## src/rtl/fifo_w1_r16_64_pkg.sv

```systemverilog
// Shared widths and types for the 1-bit-in / 16-bit-out buffering FIFO.
package fifo_w1_r16_pkg;

    localparam int unsigned DATA_W   = 16;
    localparam int unsigned DEPTH    = 4;
    localparam int unsigned PTR_W    = $clog2(DEPTH);
    localparam int unsigned LVL_W    = PTR_W + 1;
    localparam int unsigned BITCNT_W = $clog2(DATA_W);

    typedef logic [DATA_W-1:0]   word_t;
    typedef logic [PTR_W-1:0]    ptr_t;
    typedef logic [LVL_W-1:0]    lvl_t;
    typedef logic [BITCNT_W-1:0] bitcnt_t;

endpackage : fifo_w1_r16_pkg

```

## src/rtl/fifo_w1_r16_64_if.sv

```systemverilog
// Handshake/data bundle of the serial-to-parallel FIFO.
//   master: serial writer + word reader (drives din, wr_en, rd_en)
//   slave : the FIFO (drives dout, full, empty, level, bit_cnt, ovf, udf)
interface fifo_w1_r16_64_if;
    import fifo_w1_r16_pkg::*;

    logic    din;
    logic    wr_en;
    logic    rd_en;
    word_t   dout;
    logic    full;
    logic    empty;
    lvl_t    level;
    bitcnt_t bit_cnt;
    logic    ovf;
    logic    udf;

    modport master (
        output din, wr_en, rd_en,
        input  dout, full, empty, level, bit_cnt, ovf, udf
    );

    modport slave (
        input  din, wr_en, rd_en,
        output dout, full, empty, level, bit_cnt, ovf, udf
    );
endinterface : fifo_w1_r16_64_if

```

## src/rtl/fifo_w1_r16_64_sipo.sv

```systemverilog
// MSB-first shift accumulator with bit counter.
//   clk, rst_n     : clock, synchronous active-low reset
//   en_i, din_i    : accept din_i this edge when en_i
//   word_c_o       : completed word {acc[14:0], din_i} (valid with word_valid_c_o)
//   word_valid_c_o : high in the cycle whose edge accepts the 16th bit
//   bit_cnt_o      : bits held in the partial word
module sipo_w1_16
    import fifo_w1_r16_pkg::*;
(
    input  logic    clk,
    input  logic    rst_n,
    input  logic    en_i,
    input  logic    din_i,
    output word_t   word_c_o,
    output logic    word_valid_c_o,
    output bitcnt_t bit_cnt_o
);

    word_t   acc_q,     acc_d;
    bitcnt_t bit_cnt_q, bit_cnt_d;

    // Completed word is presented combinationally so the top writes it on the same edge.
    assign word_c_o       = {acc_q[DATA_W-2:0], din_i};
    assign word_valid_c_o = en_i && (bit_cnt_q == BITCNT_W'(DATA_W - 1));
    assign bit_cnt_o      = bit_cnt_q;

    always_comb begin
        acc_d     = acc_q;
        bit_cnt_d = bit_cnt_q;
        if (en_i) begin
            acc_d     = {acc_q[DATA_W-2:0], din_i};
            bit_cnt_d = BITCNT_W'(bit_cnt_q + 1'b1);  // wraps 15 -> 0
        end
    end

    always_ff @(posedge clk) begin
        if (!rst_n) begin
            acc_q     <= '0;
            bit_cnt_q <= '0;
        end else begin
            acc_q     <= acc_d;
            bit_cnt_q <= bit_cnt_d;
        end
    end

endmodule : sipo_w1_16

```

## src/rtl/fifo_w1_r16_64.sv

```systemverilog
// Serial-to-parallel FIFO: 1-bit MSB-first writes, 16-bit word reads, 4 words deep.
//   clk, rst_n : clock, synchronous active-low reset
//   bus        : slave side of fifo_w1_r16_64_if (din/wr_en/rd_en in; dout, flags,
//                level, bit_cnt, ovf/udf pulses out, all registered)
module fifo_w1_r16_64
    import fifo_w1_r16_pkg::*;
(
    input  logic             clk,
    input  logic             rst_n,
    fifo_w1_r16_64_if.slave  bus
);

    word_t   mem_q [DEPTH];
    ptr_t    wr_ptr_q, wr_ptr_d;
    ptr_t    rd_ptr_q, rd_ptr_d;
    lvl_t    level_q,  level_d;
    word_t   dout_q,   dout_d;
    logic    full_q,   full_d;
    logic    empty_q,  empty_d;
    logic    ovf_q,    ovf_d;
    logic    udf_q,    udf_d;

    logic    sipo_en_c;
    word_t   word_c;
    logic    push_c;
    logic    pop_c;
    bitcnt_t bit_cnt_w;

    // Full rejects every bit, independent of a same-cycle pop.
    assign sipo_en_c = bus.wr_en && !full_q;
    assign pop_c     = bus.rd_en && !empty_q;

    sipo_w1_16 u_sipo (
        .clk            (clk),
        .rst_n          (rst_n),
        .en_i           (sipo_en_c),
        .din_i          (bus.din),
        .word_c_o       (word_c),
        .word_valid_c_o (push_c),
        .bit_cnt_o      (bit_cnt_w)
    );

    // Next-state pointers, level, flags and read data.
    always_comb begin
        wr_ptr_d = wr_ptr_q;
        rd_ptr_d = rd_ptr_q;
        level_d  = level_q;
        dout_d   = dout_q;
        ovf_d    = bus.wr_en && full_q;
        udf_d    = bus.rd_en && empty_q;
        if (push_c) wr_ptr_d = PTR_W'(wr_ptr_q + 1'b1);
        if (pop_c) begin
            rd_ptr_d = PTR_W'(rd_ptr_q + 1'b1);
            dout_d   = mem_q[rd_ptr_q];
        end
        case ({push_c, pop_c})
            2'b10:   level_d = LVL_W'(level_q + 1'b1);
            2'b01:   level_d = LVL_W'(level_q - 1'b1);
            default: level_d = level_q;
        endcase
        full_d  = (level_d == LVL_W'(DEPTH));
        empty_d = (level_d == '0);
    end

    always_ff @(posedge clk) begin
        if (!rst_n) begin
            wr_ptr_q <= '0;
            rd_ptr_q <= '0;
            level_q  <= '0;
            dout_q   <= '0;
            full_q   <= 1'b0;
            empty_q  <= 1'b1;
            ovf_q    <= 1'b0;
            udf_q    <= 1'b0;
        end else begin
            wr_ptr_q <= wr_ptr_d;
            rd_ptr_q <= rd_ptr_d;
            level_q  <= level_d;
            dout_q   <= dout_d;
            full_q   <= full_d;
            empty_q  <= empty_d;
            ovf_q    <= ovf_d;
            udf_q    <= udf_d;
        end
    end

    // Word storage; contents are don't-care until written, so no reset.
    always_ff @(posedge clk) begin
        if (push_c) mem_q[wr_ptr_q] <= word_c;
    end

    assign bus.dout    = dout_q;
    assign bus.full    = full_q;
    assign bus.empty   = empty_q;
    assign bus.level   = level_q;
    assign bus.bit_cnt = bit_cnt_w;
    assign bus.ovf     = ovf_q;
    assign bus.udf     = udf_q;

endmodule : fifo_w1_r16_64

```

## src/flat_wrapper.sv

```systemverilog
// flat-port wrapper written by rule: the top's interface ports become plain ports
module fifo_w1_r16_64_flat import fifo_w1_r16_pkg::*;
  (clk, rst_n, bus_din, bus_wr_en, bus_rd_en, bus_dout, bus_full, bus_empty, bus_level, bus_bit_cnt, bus_ovf, bus_udf);
  fifo_w1_r16_64_if bus_i ();
  input  logic clk;
  input  logic rst_n;
  input wire logic [$bits(bus_i.din)-1:0] bus_din;
  input wire logic [$bits(bus_i.wr_en)-1:0] bus_wr_en;
  input wire logic [$bits(bus_i.rd_en)-1:0] bus_rd_en;
  output wire logic [$bits(bus_i.dout)-1:0] bus_dout;
  output wire logic [$bits(bus_i.full)-1:0] bus_full;
  output wire logic [$bits(bus_i.empty)-1:0] bus_empty;
  output wire logic [$bits(bus_i.level)-1:0] bus_level;
  output wire logic [$bits(bus_i.bit_cnt)-1:0] bus_bit_cnt;
  output wire logic [$bits(bus_i.ovf)-1:0] bus_ovf;
  output wire logic [$bits(bus_i.udf)-1:0] bus_udf;
  assign bus_i.din = bus_din;
  assign bus_i.wr_en = bus_wr_en;
  assign bus_i.rd_en = bus_rd_en;
  assign bus_dout = bus_i.dout;
  assign bus_full = bus_i.full;
  assign bus_empty = bus_i.empty;
  assign bus_level = bus_i.level;
  assign bus_bit_cnt = bus_i.bit_cnt;
  assign bus_ovf = bus_i.ovf;
  assign bus_udf = bus_i.udf;
  fifo_w1_r16_64 u_core (.clk(clk), .rst_n(rst_n), .bus(bus_i));
endmodule
```

## config.mk

```make
export PLATFORM = asap7
export DESIGN_NAME = fifo_w1_r16_64_flat
export DESIGN_NICKNAME = d
export VERILOG_FILES = /design/src/rtl/fifo_w1_r16_64_pkg.sv /design/src/rtl/fifo_w1_r16_64_if.sv /design/src/rtl/fifo_w1_r16_64_sipo.sv /design/src/rtl/fifo_w1_r16_64.sv /design/src/flat_wrapper.sv
export SDC_FILE = /design/constraint.sdc
export NUM_CORES = 1
export LEC_CHECK = 0
export ABC_CLOCK_PERIOD_IN_PS = 170
export BUFFER_PORTS_ARGS = -buffer_cell BUFx2_ASAP7_75t_R
export CORE_ASPECT_RATIO = 0.5
export CORE_MARGIN = 2.5
export CORE_UTILIZATION = 30
export CORNER = BC
export CTS_CLUSTER_DIAMETER = 8
export DETAILED_ROUTE_END_ITERATION = 10
export GPL_TIMING_DRIVEN = 0
export PLACE_DENSITY = 0.59
export SLEW_MARGIN = 0
export SYNTH_ARGS = -nofsm -noshare
export SYNTH_HDL_FRONTEND = slang
export SYNTH_SLANG_ARGS = --single-unit
export TNS_END_PERCENT = 100
```

## constraint.sdc

```tcl
# times in ps, capacitances in fF
create_clock -name clk -period 170 [get_ports clk]
set_input_delay 34 -clock clk [delete_from_list [all_inputs] [get_ports clk]]
set_output_delay 34 -clock clk [all_outputs]
set_load 2 [all_outputs]
```

==> flow_metrics.tcl, run 1 <==
set metrics [dict create \
    outcome "finished with violations" \
    violations "setup timing" \
    synth_top_area_cell "DFFHQNx1" \
    fin_ws_ps -7.53 \
    areaGrowthSynthToFinish_pct 15.7 \
    final_nets 609 \
    yosysMostFrequentCell "NAND2x1" \
    hold_path_startpoint "bus_wr_en" \
    clk_latency_ps 43 \
    vias 4901 \
    skew_ps 2.63 \
    portBuffers 31 \
    synth.avg_cell_area_um2 0.130 \
    cp_data_required_time_ps 206 \
    ys_seq_area_share_pct 45.1 \
    drt_pass1_iterations 4 \
    yosys-top-cells-count "NAND2x1 (112), DFFHQNx1 (110), INVx1 (78)" \
    grt_pass1_wl_um 2400 \
    n_fill_cell 1085 \
    netlist.area_leader.share_pct 45.1 \
    fin_total_pwr_mw 2.00 \
    p_int_mw 1.52 \
    cp-startpoint "u_core.u_sipo.bit_cnt_o[0]" \
    p_leak_nw 65.5 \
    fin_crit_sh_pct 104 \
    synth_nets 550 \
    async_flop_share_pct 0 \
    grt_overflow_total 0 \
    core_um2 229 \
    rr_worst_depth 6 \
    die_width_um 26.8 \
    min_period_ps 178 \
    wl_m3_um 751 \
    dieArea_um2 425 \
    powerDensity_mw_per_mm2 24300 \
    syn_inst 545 \
    clkSlewWorstSetupHoldPaths_ps 15 \
    crit_path_end_kind "flop" \
    finalHoldWorstSlack_ps 3.66 \
    die_height_um 15.9 \
    vias_per_cell 7.14 \
    diodes 0 \
    synth_cell_types 29 \
    ys_ff_latch 110 \
    multi_input_area_um2 33.7 \
    cp_max_fo 9 \
    min_path_type "primary input to flop" \
    startpoint_type "flop" \
    grt_max_degree 18 \
    placementRows 39 \
    vdd_drop_max_mv 7.07 \
    placed_cell_area_um2 76.1 \
    max_slew_margin_pct 85.1 \
    switching_power_mw 0.483 \
    drtIter0Drc 131 \
    grt_use_total_pct 4.55 \
    cts-htree-levels 3 \
    fin_area_um2 82.3 \
    gp_congestion 0.531 \
    cts_tree "done" \
    yosysWarnings 1 \
    wirelength_um 1610 \
    swShare_pct 24.1 \
    synth.area.top_cells "DFFHQNx1 (45%), NAND2x1 (14%), OA211x2 (10%)" \
    post-place-ws_ps -24.5 \
    clk_path_buf_depth 2 \
    fmax_ghz 5.63 \
    critical_path_class "flop to flop" \
    slew_viol_final 0 \
    initial_core_util_pct 31.1 \
    tightest_slew_ps 47.6 \
    drtAntennaViolNets 0 \
    netlist_area_um2 71.1 \
    comb_power_share_pct 10.1 \
    wl_m2_um 693 \
    r2r_start "u_core.u_sipo.bit_cnt_o[0]" \
    rsz0062_at_grt "true" \
    maxCapViolCount 0 \
    layout-drive-gt1-share_pct 45.4 \
    cts_root_buf "BUFx8" \
    ioPinCount 32 \
    min_delay_path_depth 2 \
    fin_util_pct 36.0 \
    regArea_um2 32.1 \
    drc 0 \
    final_hold_viol_count 0 \
    first_global_vias 4291 \
    cp.arrival_ps 213 \
    ys.flop_type "DFFHQNx1" \
    pwr-share-clk_pct 37.8 \
    wl_per_cell_um 2.35 \
    cts_buffers 9 \
    setup_viol 33 \
    numClockSinks 110 \
    pwr-share-seq_pct 52.1 \
    route.m4.wl_um 139 \
    hpwl_um 1090 \
]
## cell families (layout without fill, tap and decap cells)
| logic type | count (synthesis) | after routing | share of synthesized area (%) |
|---|---|---|---|
| buffers and inverters | 114 | 177 | 9.51 |
| xor gates and xnor gates | 3 | 3 | 0.677 |
| AOI/OAI and AO/OA | 147 | 147 | 23.0 |
| and+or+nand+nor | 171 | 171 | 21.8 |
| DFF | 110 | 110 | 45.1 |
## per-stage QoR
stage	std cells	setup TNS, ps
finish	686	-113
global route	686	-301
detailed placement	654	-1349
global placement	654	-1316
CTS	682	-109
floorplan	545	-176
## layout by cell type (no fill, tap or decap), drive strengths merged
| master | count |
|---|---|
| NAND2 | 112 |
| DFFHQN | 110 |
| BUF | 97 |
| INV | 80 |
| OA21 | 67 |
| OA211 | 61 |
| OR3 | 16 |
| AO21 | 10 |
| AND2 | 9 |
| AND3 | 8 |
| NOR2 | 6 |
| AND4 | 5 |
| OR2 | 5 |
| OR5 | 4 |
| AND5 | 4 |
| XNOR2 | 3 |
| AO22 | 2 |
| AOI221 | 2 |
| OR4 | 2 |
| OA31 | 1 |
| AO31 | 1 |
| AOI21 | 1 |
| AO221 | 1 |
| OAI21 | 1 |
## state kept, by name, summed over array words and instances (netlist names)
name,flops
u_core.bus.dout,16
u_core.bus.empty,1
u_core.bus.full,1
u_core.bus.level,3
u_core.bus.ovf,1
u_core.bus.udf,1
u_core.mem_q,64
u_core.rd_ptr_q,2
u_core.u_sipo.acc_q,15
u_core.u_sipo.bit_cnt_o,4
u_core.wr_ptr_q,2
## per-layer routing
metal	track usage (%)	vias to the layer above	share of wire, %
M1	-	1921	-
M2	10.9	2736	43
M3	8.71	213	47
M4	1.74	31	8.6
M5	0.764	0	1.9
M6	0	0	0
M7	0	-	0
## power by group through the flow
stage	combinational [mW]	sequential (mW)	clock (mW)
after floorplan	0.150	1.07	0
after global placement	0.196	1.08	0
after detailed placement	0.196	1.08	0
after CTS	0.201	1.04	0.764
after global routing	0.214	1.04	0.786
final	0.203	1.04	0.756
## final cells by class
cell class | instances | share of cell area (%)
Clock buffer | 13 | 3.05
Inverter | 78 | 4.22
Sequential cell | 110 | 39.0
Multi-Input combinational cell | 321 | 40.9
Buffer | 34 | 4.43
Timing Repair Buffer | 50 | 5.33
Tap cell | 78 | 2.76
Clock inverter | 2 | 0.283
## final timing paths
path	endpoint	slack (ps)
setup / recovery	u_core.mem_q[0][9]	-8
hold / removal	u_core.bus.ovf	4
setup reg to reg	u_core.mem_q[0][9]	-8
hold reg to reg	u_core.mem_q[1][15]	39
## critical path, stage by stage (launching register included)
cell and delay [ps]:
DFFHQNx1 45, OR2x6 27, OR5x1 29, BUFx6f 17, BUFx12f 17, NAND2x1 9
OA21x2 16
## timing repair
item / CTS / global route
setup endpoints to repair: 87 / 69
cloned: 3 / 0
hold buffers: 0 / 0
pin swaps: 1 / 5
endpoints found under the hold margin: 0 / 0
gates resized for setup: 28 / 24
setup buffers: 11 / 5
Note: power is estimated with default switching activity, not from simulation.
==> inputs of run 2 (changes only) <==
--- a/config.mk
+++ b/config.mk
@@ -7,14 +7,17 @@
 export LEC_CHECK = 0
 export ABC_CLOCK_PERIOD_IN_PS = 170
 export BUFFER_PORTS_ARGS = -buffer_cell BUFx2_ASAP7_75t_R
+export CELL_PAD_IN_SITES_DETAIL_PLACEMENT = 1
+export CELL_PAD_IN_SITES_GLOBAL_PLACEMENT = 1
 export CORE_ASPECT_RATIO = 0.5
 export CORE_MARGIN = 2.5
 export CORE_UTILIZATION = 30
 export CORNER = BC
+export CTS_BUF_LIST = BUFx4_ASAP7_75t_R BUFx8_ASAP7_75t_R
 export CTS_CLUSTER_DIAMETER = 8
 export DETAILED_ROUTE_END_ITERATION = 10
 export GPL_TIMING_DRIVEN = 0
-export PLACE_DENSITY = 0.59
+export PLACE_DENSITY = 0.67
 export SLEW_MARGIN = 0
 export SYNTH_ARGS = -nofsm -noshare
 export SYNTH_HDL_FRONTEND = slang
==> run 2 against run 1 <==
  * The run still ends with setup timing unresolved
  * Sequential power hardly changed
  * Worst hold slack lost 1.4 ps
  * Count of clock-buffer cells in the layout fell by 3
  * Final area rose by 1.8%
  * Non-clock buffer count grew 10
  * Critical path depth did not move
  * Wire length is 10% higher
  * Maximum frequency up 2.3%
  * Via count up 2.8%
  * Core utilization up 0.63 points
  * Critical path type unchanged
==> flow_metrics.tcl, run 2 (same netlist as run 1, synthesis figures left out) <==
set metrics [dict create \
    cp.arrival_ps 210 \
    diodes 0 \
    drtAntennaViolNets 0 \
    cts-htree-levels 3 \
    violations "setup timing" \
    cts_hold_buf 0 \
    cp_data_required_time_ps 206 \
    timing.rr.end "u_core.mem_q[2][13]" \
    crit_path_end_kind "flop" \
    first_global_vias 4710 \
    hold_path_startpoint "bus_wr_en" \
    critical_path_class "flop to flop" \
    maxCapViolCount 0 \
    skew_ps 3.55 \
    grt_max_degree 20 \
    post-place-ws_ps -38.3 \
    grt_use_total_pct 5.08 \
    final_nets 619 \
    numClockSinks 110 \
    rr_worst_depth 6 \
    placementRows 39 \
    core_um2 229 \
    layout_common_cells "DFFHQNx1 (108), NAND2x1 (91), INVx1 (72), OA21x2 (67), OA211x2 (61)" \
    top_register "u_core.mem_q" \
    max_slew_margin_pct 85.6 \
    dp_cells 654 \
    wl_per_cell_um 2.55 \
    vdd_drop_max_mv 7.85 \
    portBuffers 31 \
    fmax_ghz 5.76 \
    drtIter0Drc 150 \
    cts_tree "done" \
    min_period_ps 173 \
    cts_root_buf "BUFx8" \
    clkSlewWorstSetupHoldPaths_ps 16 \
    hpwl_um 1170 \
    initial_core_util_pct 31.1 \
    areaGrowthSynthToFinish_pct 17.7 \
    drc 0 \
    grt_pass1_wl_um 2670 \
    fin_ws_ps -3.47 \
    vias_per_cell 7.23 \
    startpoint_type "flop" \
    clk_path_buf_depth 2 \
    dieArea_um2 425 \
    final_cells 697 \
    die_width_um 26.8 \
    final_hold_viol_count 0 \
    fin_area_um2 83.7 \
    slew_viol_final 0 \
    rsz0062_at_grt "true" \
    wirelength_um 1780 \
    p_leak_nw 67.5 \
    die_height_um 15.9 \
    cp_max_fo 6 \
    rrSetupSlack_ps -3 \
    outcome "finished with violations" \
    ioPinCount 32 \
    cts_buffers 9 \
    r2r_start "u_core.u_sipo.bit_cnt_o[3]" \
    gp_congestion 0.526 \
    setup_viol 11 \
    clk_latency_ps 44 \
    grt_overflow_total 0 \
    min_delay_path_depth 2 \
    cp-startpoint "u_core.u_sipo.bit_cnt_o[3]" \
    drt_pass1_iterations 4 \
    powerDensity_mw_per_mm2 22900 \
    placed_cell_area_um2 76.1 \
    vias 5040 \
    layout-drive-gt1-share_pct 46.8 \
    min_path_type "primary input to flop" \
    fin_crit_sh_pct 102 \
    largest_reg_flops 64 \
    holdPathEnd "u_core.bus.ovf" \
    layout_commonest_cell "DFFHQNx1" \
    tightest_slew_ps 46.1 \
]
run 2: cell count changes in the layout (fill, tap and decap cells not counted), moves of 4 or more:
cell	before	now
BUFx3	27	31
BUFx12	4	0
INVx3	0	5
BUFx6f	5	12
run 2: timing repair:
| item | 4_1_cts | 5_1_grt |
|---|---|---|
| gates resized for setup | 40 | 29 |
| pin swaps | 4 | 6 |
| setup buffers | 14 | 11 |
| endpoints found under the setup margin | 89 | 86 |
| cloned | 3 | 0 |
run 2: worst max-delay path, cell delays in order, from the launching register on:
cell,delay [ps]
DFFHQNx1,39
OR2x2,23
OR5x1,36
BUFx6f,18
BUFx12f,15
NAND2x2,9
OA21x2,16
run 2: worst max path at each step:
stage / end / slack (ps) / depth (start not counted)
2_1_floorplan: u_core.mem_q[0][14] / -9 / 7
3_3_place_gp: u_core.bus.dout[8] / -38 / 5
3_5_place_dp: u_core.bus.dout[8] / -38 / 5
4_1_cts: u_core.mem_q[1][10] / -10 / 6
5_1_grt: u_core.mem_q[2][9] / -7 / 6
6_report: u_core.mem_q[2][13] / -3 / 6
run 2: per-stage QoR:
step	utilization [%]	total power [mW]	setup TNS (ps)	hold WS (ps)
after floorplan	-	1.22	-176	34.0
after global placement	33.3	1.28	-1526	37.3
after detailed placement	33.3	1.28	-1567	38.0
after CTS	35.6	1.92	-286	0.887
after global routing	36.6	1.96	-130	0.684
final	36.6	1.92	-15.2	2.29
run 2: area by class of cell:
| type | instances | area (um^2) |
|---|---|---|
| buffer | 35 | 3.79 |
| clock buffer | 10 | 1.68 |
| clock inverter | 6 | 0.846 |
| fill | 1305 | 145 |
| inverter | 78 | 3.57 |
| multi-input combinational | 321 | 33.9 |
| sequential | 110 | 32.1 |
| tap | 78 | 2.27 |
| timing repair buffer | 59 | 5.58 |
run 2: metal layers:
| metal | GRT usage [%] | wire [um] | up-vias |
|---|---|---|---|
| M1 | - | - | 1942 |
| M2 | 12.2 | 780 | 2856 |
| M3 | 9.82 | 827 | 203 |
| M4 | 1.48 | 128 | 39 |
| M5 | 1.02 | 43 | 0 |
| M6 | 0 | 0 | 0 |
| M7 | 0 | 0 | - |
run 2: power breakdown:
group	internal, mW	leakage (nW)	total [mW]	switching [mW]
clock network	0.284	1.96	0.665	0.381
logic	0.0991	48.7	0.214	0.115
registers	1.01	16.8	1.04	0.0269
total	1.40	67.5	1.92	0.523
==> inputs of run 3 (changes only) <==
--- a/config.mk
+++ b/config.mk
@@ -18,6 +18,7 @@
 export DETAILED_ROUTE_END_ITERATION = 10
 export GPL_TIMING_DRIVEN = 0
 export PLACE_DENSITY = 0.67
+export REMOVE_ABC_BUFFERS = 1
 export SLEW_MARGIN = 0
 export SYNTH_ARGS = -nofsm -noshare
 export SYNTH_HDL_FRONTEND = slang
==> run 3 against run 2 <==
  * The flow still finishes with violations (setup timing)
  * Core utilization fell by 0.56 points
  * Via count rose by 1.4%
  * Final area fell by 1.5%
  * Wire length rose by 1.1%
  * Maximum frequency fell by 1.4%
  * Clock skew fell by 0.53 ps
  * Clock power barely moved
  * Final cell count fell by 1.7%
  * Critical path depth fell by 1
  * Die area did not move
==> flow_metrics.tcl, run 3 (same netlist as run 1, synthesis figures left out) <==
set metrics [dict create \
    startpoint_type "flop" \
    cts_tree "done" \
    clk_path_buf_depth 2 \
    numClockSinks 110 \
    slowest_stage "DFFHQNx3" \
    rsz0062_at_grt "true" \
    drt_pass1_iterations 4 \
    largest_reg_flops 64 \
    max_slew_margin_pct 58.7 \
    first_global_vias 4715 \
    top_register "u_core.mem_q" \
    initial_core_util_pct 31.1 \
    min_period_ps 176 \
    placementRows 39 \
    wl_m2_um 746 \
    die_width_um 26.8 \
    cp_common_cell "OA211x2" \
    cts-htree-levels 3 \
    drtIter0Drc 82 \
    clk_latency_ps 44 \
    cts_buffers 9 \
    placed_cell_area_um2 72.6 \
    vias_per_cell 7.46 \
    outcome "finished with violations" \
    grt_max_degree 49 \
    layout-drive-gt1-share_pct 45.3 \
    min_path_type "primary input to flop" \
    skew_ps 3.02 \
    wirelength_um 1800 \
    cp_max_fo 16 \
    fin_total_pwr_mw 1.93 \
    powerDensity_mw_per_mm2 23400 \
    layout_commonest_cell "DFFHQNx1" \
    fin_area_um2 82.4 \
    dieArea_um2 425 \
    gp_congestion 0.507 \
    cp_data_required_time_ps 211 \
    crit_path_end_kind "flop" \
    tightest_slew_ps 132 \
    fmax_ghz 5.68 \
    n_fill_cell 1309 \
    maxCapViolCount 0 \
    areaGrowthSynthToFinish_pct 15.9 \
    grt_pass1_wl_um 2640 \
    core_um2 229 \
    final_hold_viol_count 0 \
    wl_per_cell_um 2.63 \
    violations "setup timing" \
    route.m4.wl_um 145 \
    cts_root_buf "BUFx8" \
    crit_family "flip-flops" \
    hpwl_um 873 \
    crit_buf_inv 1 \
    ioPinCount 32 \
    max_stage_delay_ps 60 \
    grt_overflow_total 0 \
    fin_ws_ps -5.98 \
    portBuffers 31 \
    drc 0 \
    p_leak_nw 64.3 \
    cts_hold_buf 0 \
    diodes 0 \
    vdd_drop_max_mv 5.89 \
    critical_path_class "flop to flop" \
    clkSlewWorstSetupHoldPaths_ps 15 \
    final_nets 607 \
    layout_common_cells "DFFHQNx1 (103), NAND2x1 (101), INVx1 (72), OA21x2 (67), OA211x2 (61)" \
    grt_use_total_pct 5.07 \
    drtAntennaViolNets 0 \
    die_height_um 15.9 \
    fin_crit_sh_pct 104 \
    cp.arrival_ps 217 \
    setup_viol 47 \
    crit_chain "BUFx6f -> NAND2x1 -> OA211x2 -> OR3x1 -> OA211x2" \
    slew_viol_final 0 \
    wl_m3_um 869 \
    vias 5110 \
]
run 3: cell count changes in the layout (fill, tap and decap cells not counted), moves of 5 or more:
| cell | delta |
|---|---|
| OR5x2 | +5 |
| NAND2x1 | +10 |
| BUFx2 | -10 |
| BUFx12f | -5 |
| NAND2x2 | -9 |
| INVx2 | +5 |
| DFFHQNx1 | -5 |
run 3: cell type report:
| class | instances | area, um^2 | share of cell area [%] |
|---|---|---|---|
| clock inverter | 3 | 0.219 | 0.265 |
| clock buffer | 13 | 2.13 | 2.58 |
| tap | 78 | 2.27 | 2.76 |
| inverter | 78 | 3.50 | 4.24 |
| timing repair buffer | 76 | 7.52 | 9.12 |
| sequential | 110 | 32.2 | 39.0 |
| multi-input combinational | 327 | 34.6 | 42.0 |
run 3: final timing paths:
kind	startpoint	to	slack, ps	cells past startpoint
max	u_core.rd_ptr_q[0]	u_core.bus.dout[13]	-6	5
min	bus_rd_en	u_core.bus.udf	10	2
max reg2reg	u_core.rd_ptr_q[0]	u_core.bus.dout[13]	-6	5
min reg2reg	u_core.mem_q[1][15]	u_core.mem_q[1][15]	38	1
run 3: report_power, final:
group	internal [mW]	switching [mW]	leakage (nW)	total, mW
combinational	0.106	0.113	45.3	0.219
clock	0.329	0.333	1.97	0.662
sequential	1.02	0.0311	17.1	1.05
run 3: through the flow:
stage | worst slack [ps] | utilization (%) | hold WS (ps) | std cells | setup TNS (ps)
floorplan | -109 | - | 33.5 | 509 | -5214
global placement | -154 | 31.6 | 37.2 | 618 | -8427
detailed placement | -125 | 31.8 | 38.4 | 619 | -7373
CTS | -4.25 | 35.2 | 9.30 | 673 | -42.9
global route | -9.68 | 36.1 | 9.28 | 685 | -330
finish | -5.98 | 36.1 | 10.2 | 685 | -121
run 3: layer usage:
metal | up-vias | track usage [%] | share of wire (%)
M5 | 0 | 0.964 | 2.1
M3 | 223 | 10.1 | 48
M1 | 1936 | - | -
M7 | - | 0 | 0
M6 | 0 | 0 | 0
M4 | 37 | 1.66 | 8.1
M2 | 2914 | 11.7 | 41
run 3: what timing repair did:
item | CTS | global route
gates cloned | 7 | 2
resized for setup | 32 | 18
endpoints found under the setup margin | 88 | 74
pin swaps | 11 | 4
setup buffers | 31 | 10
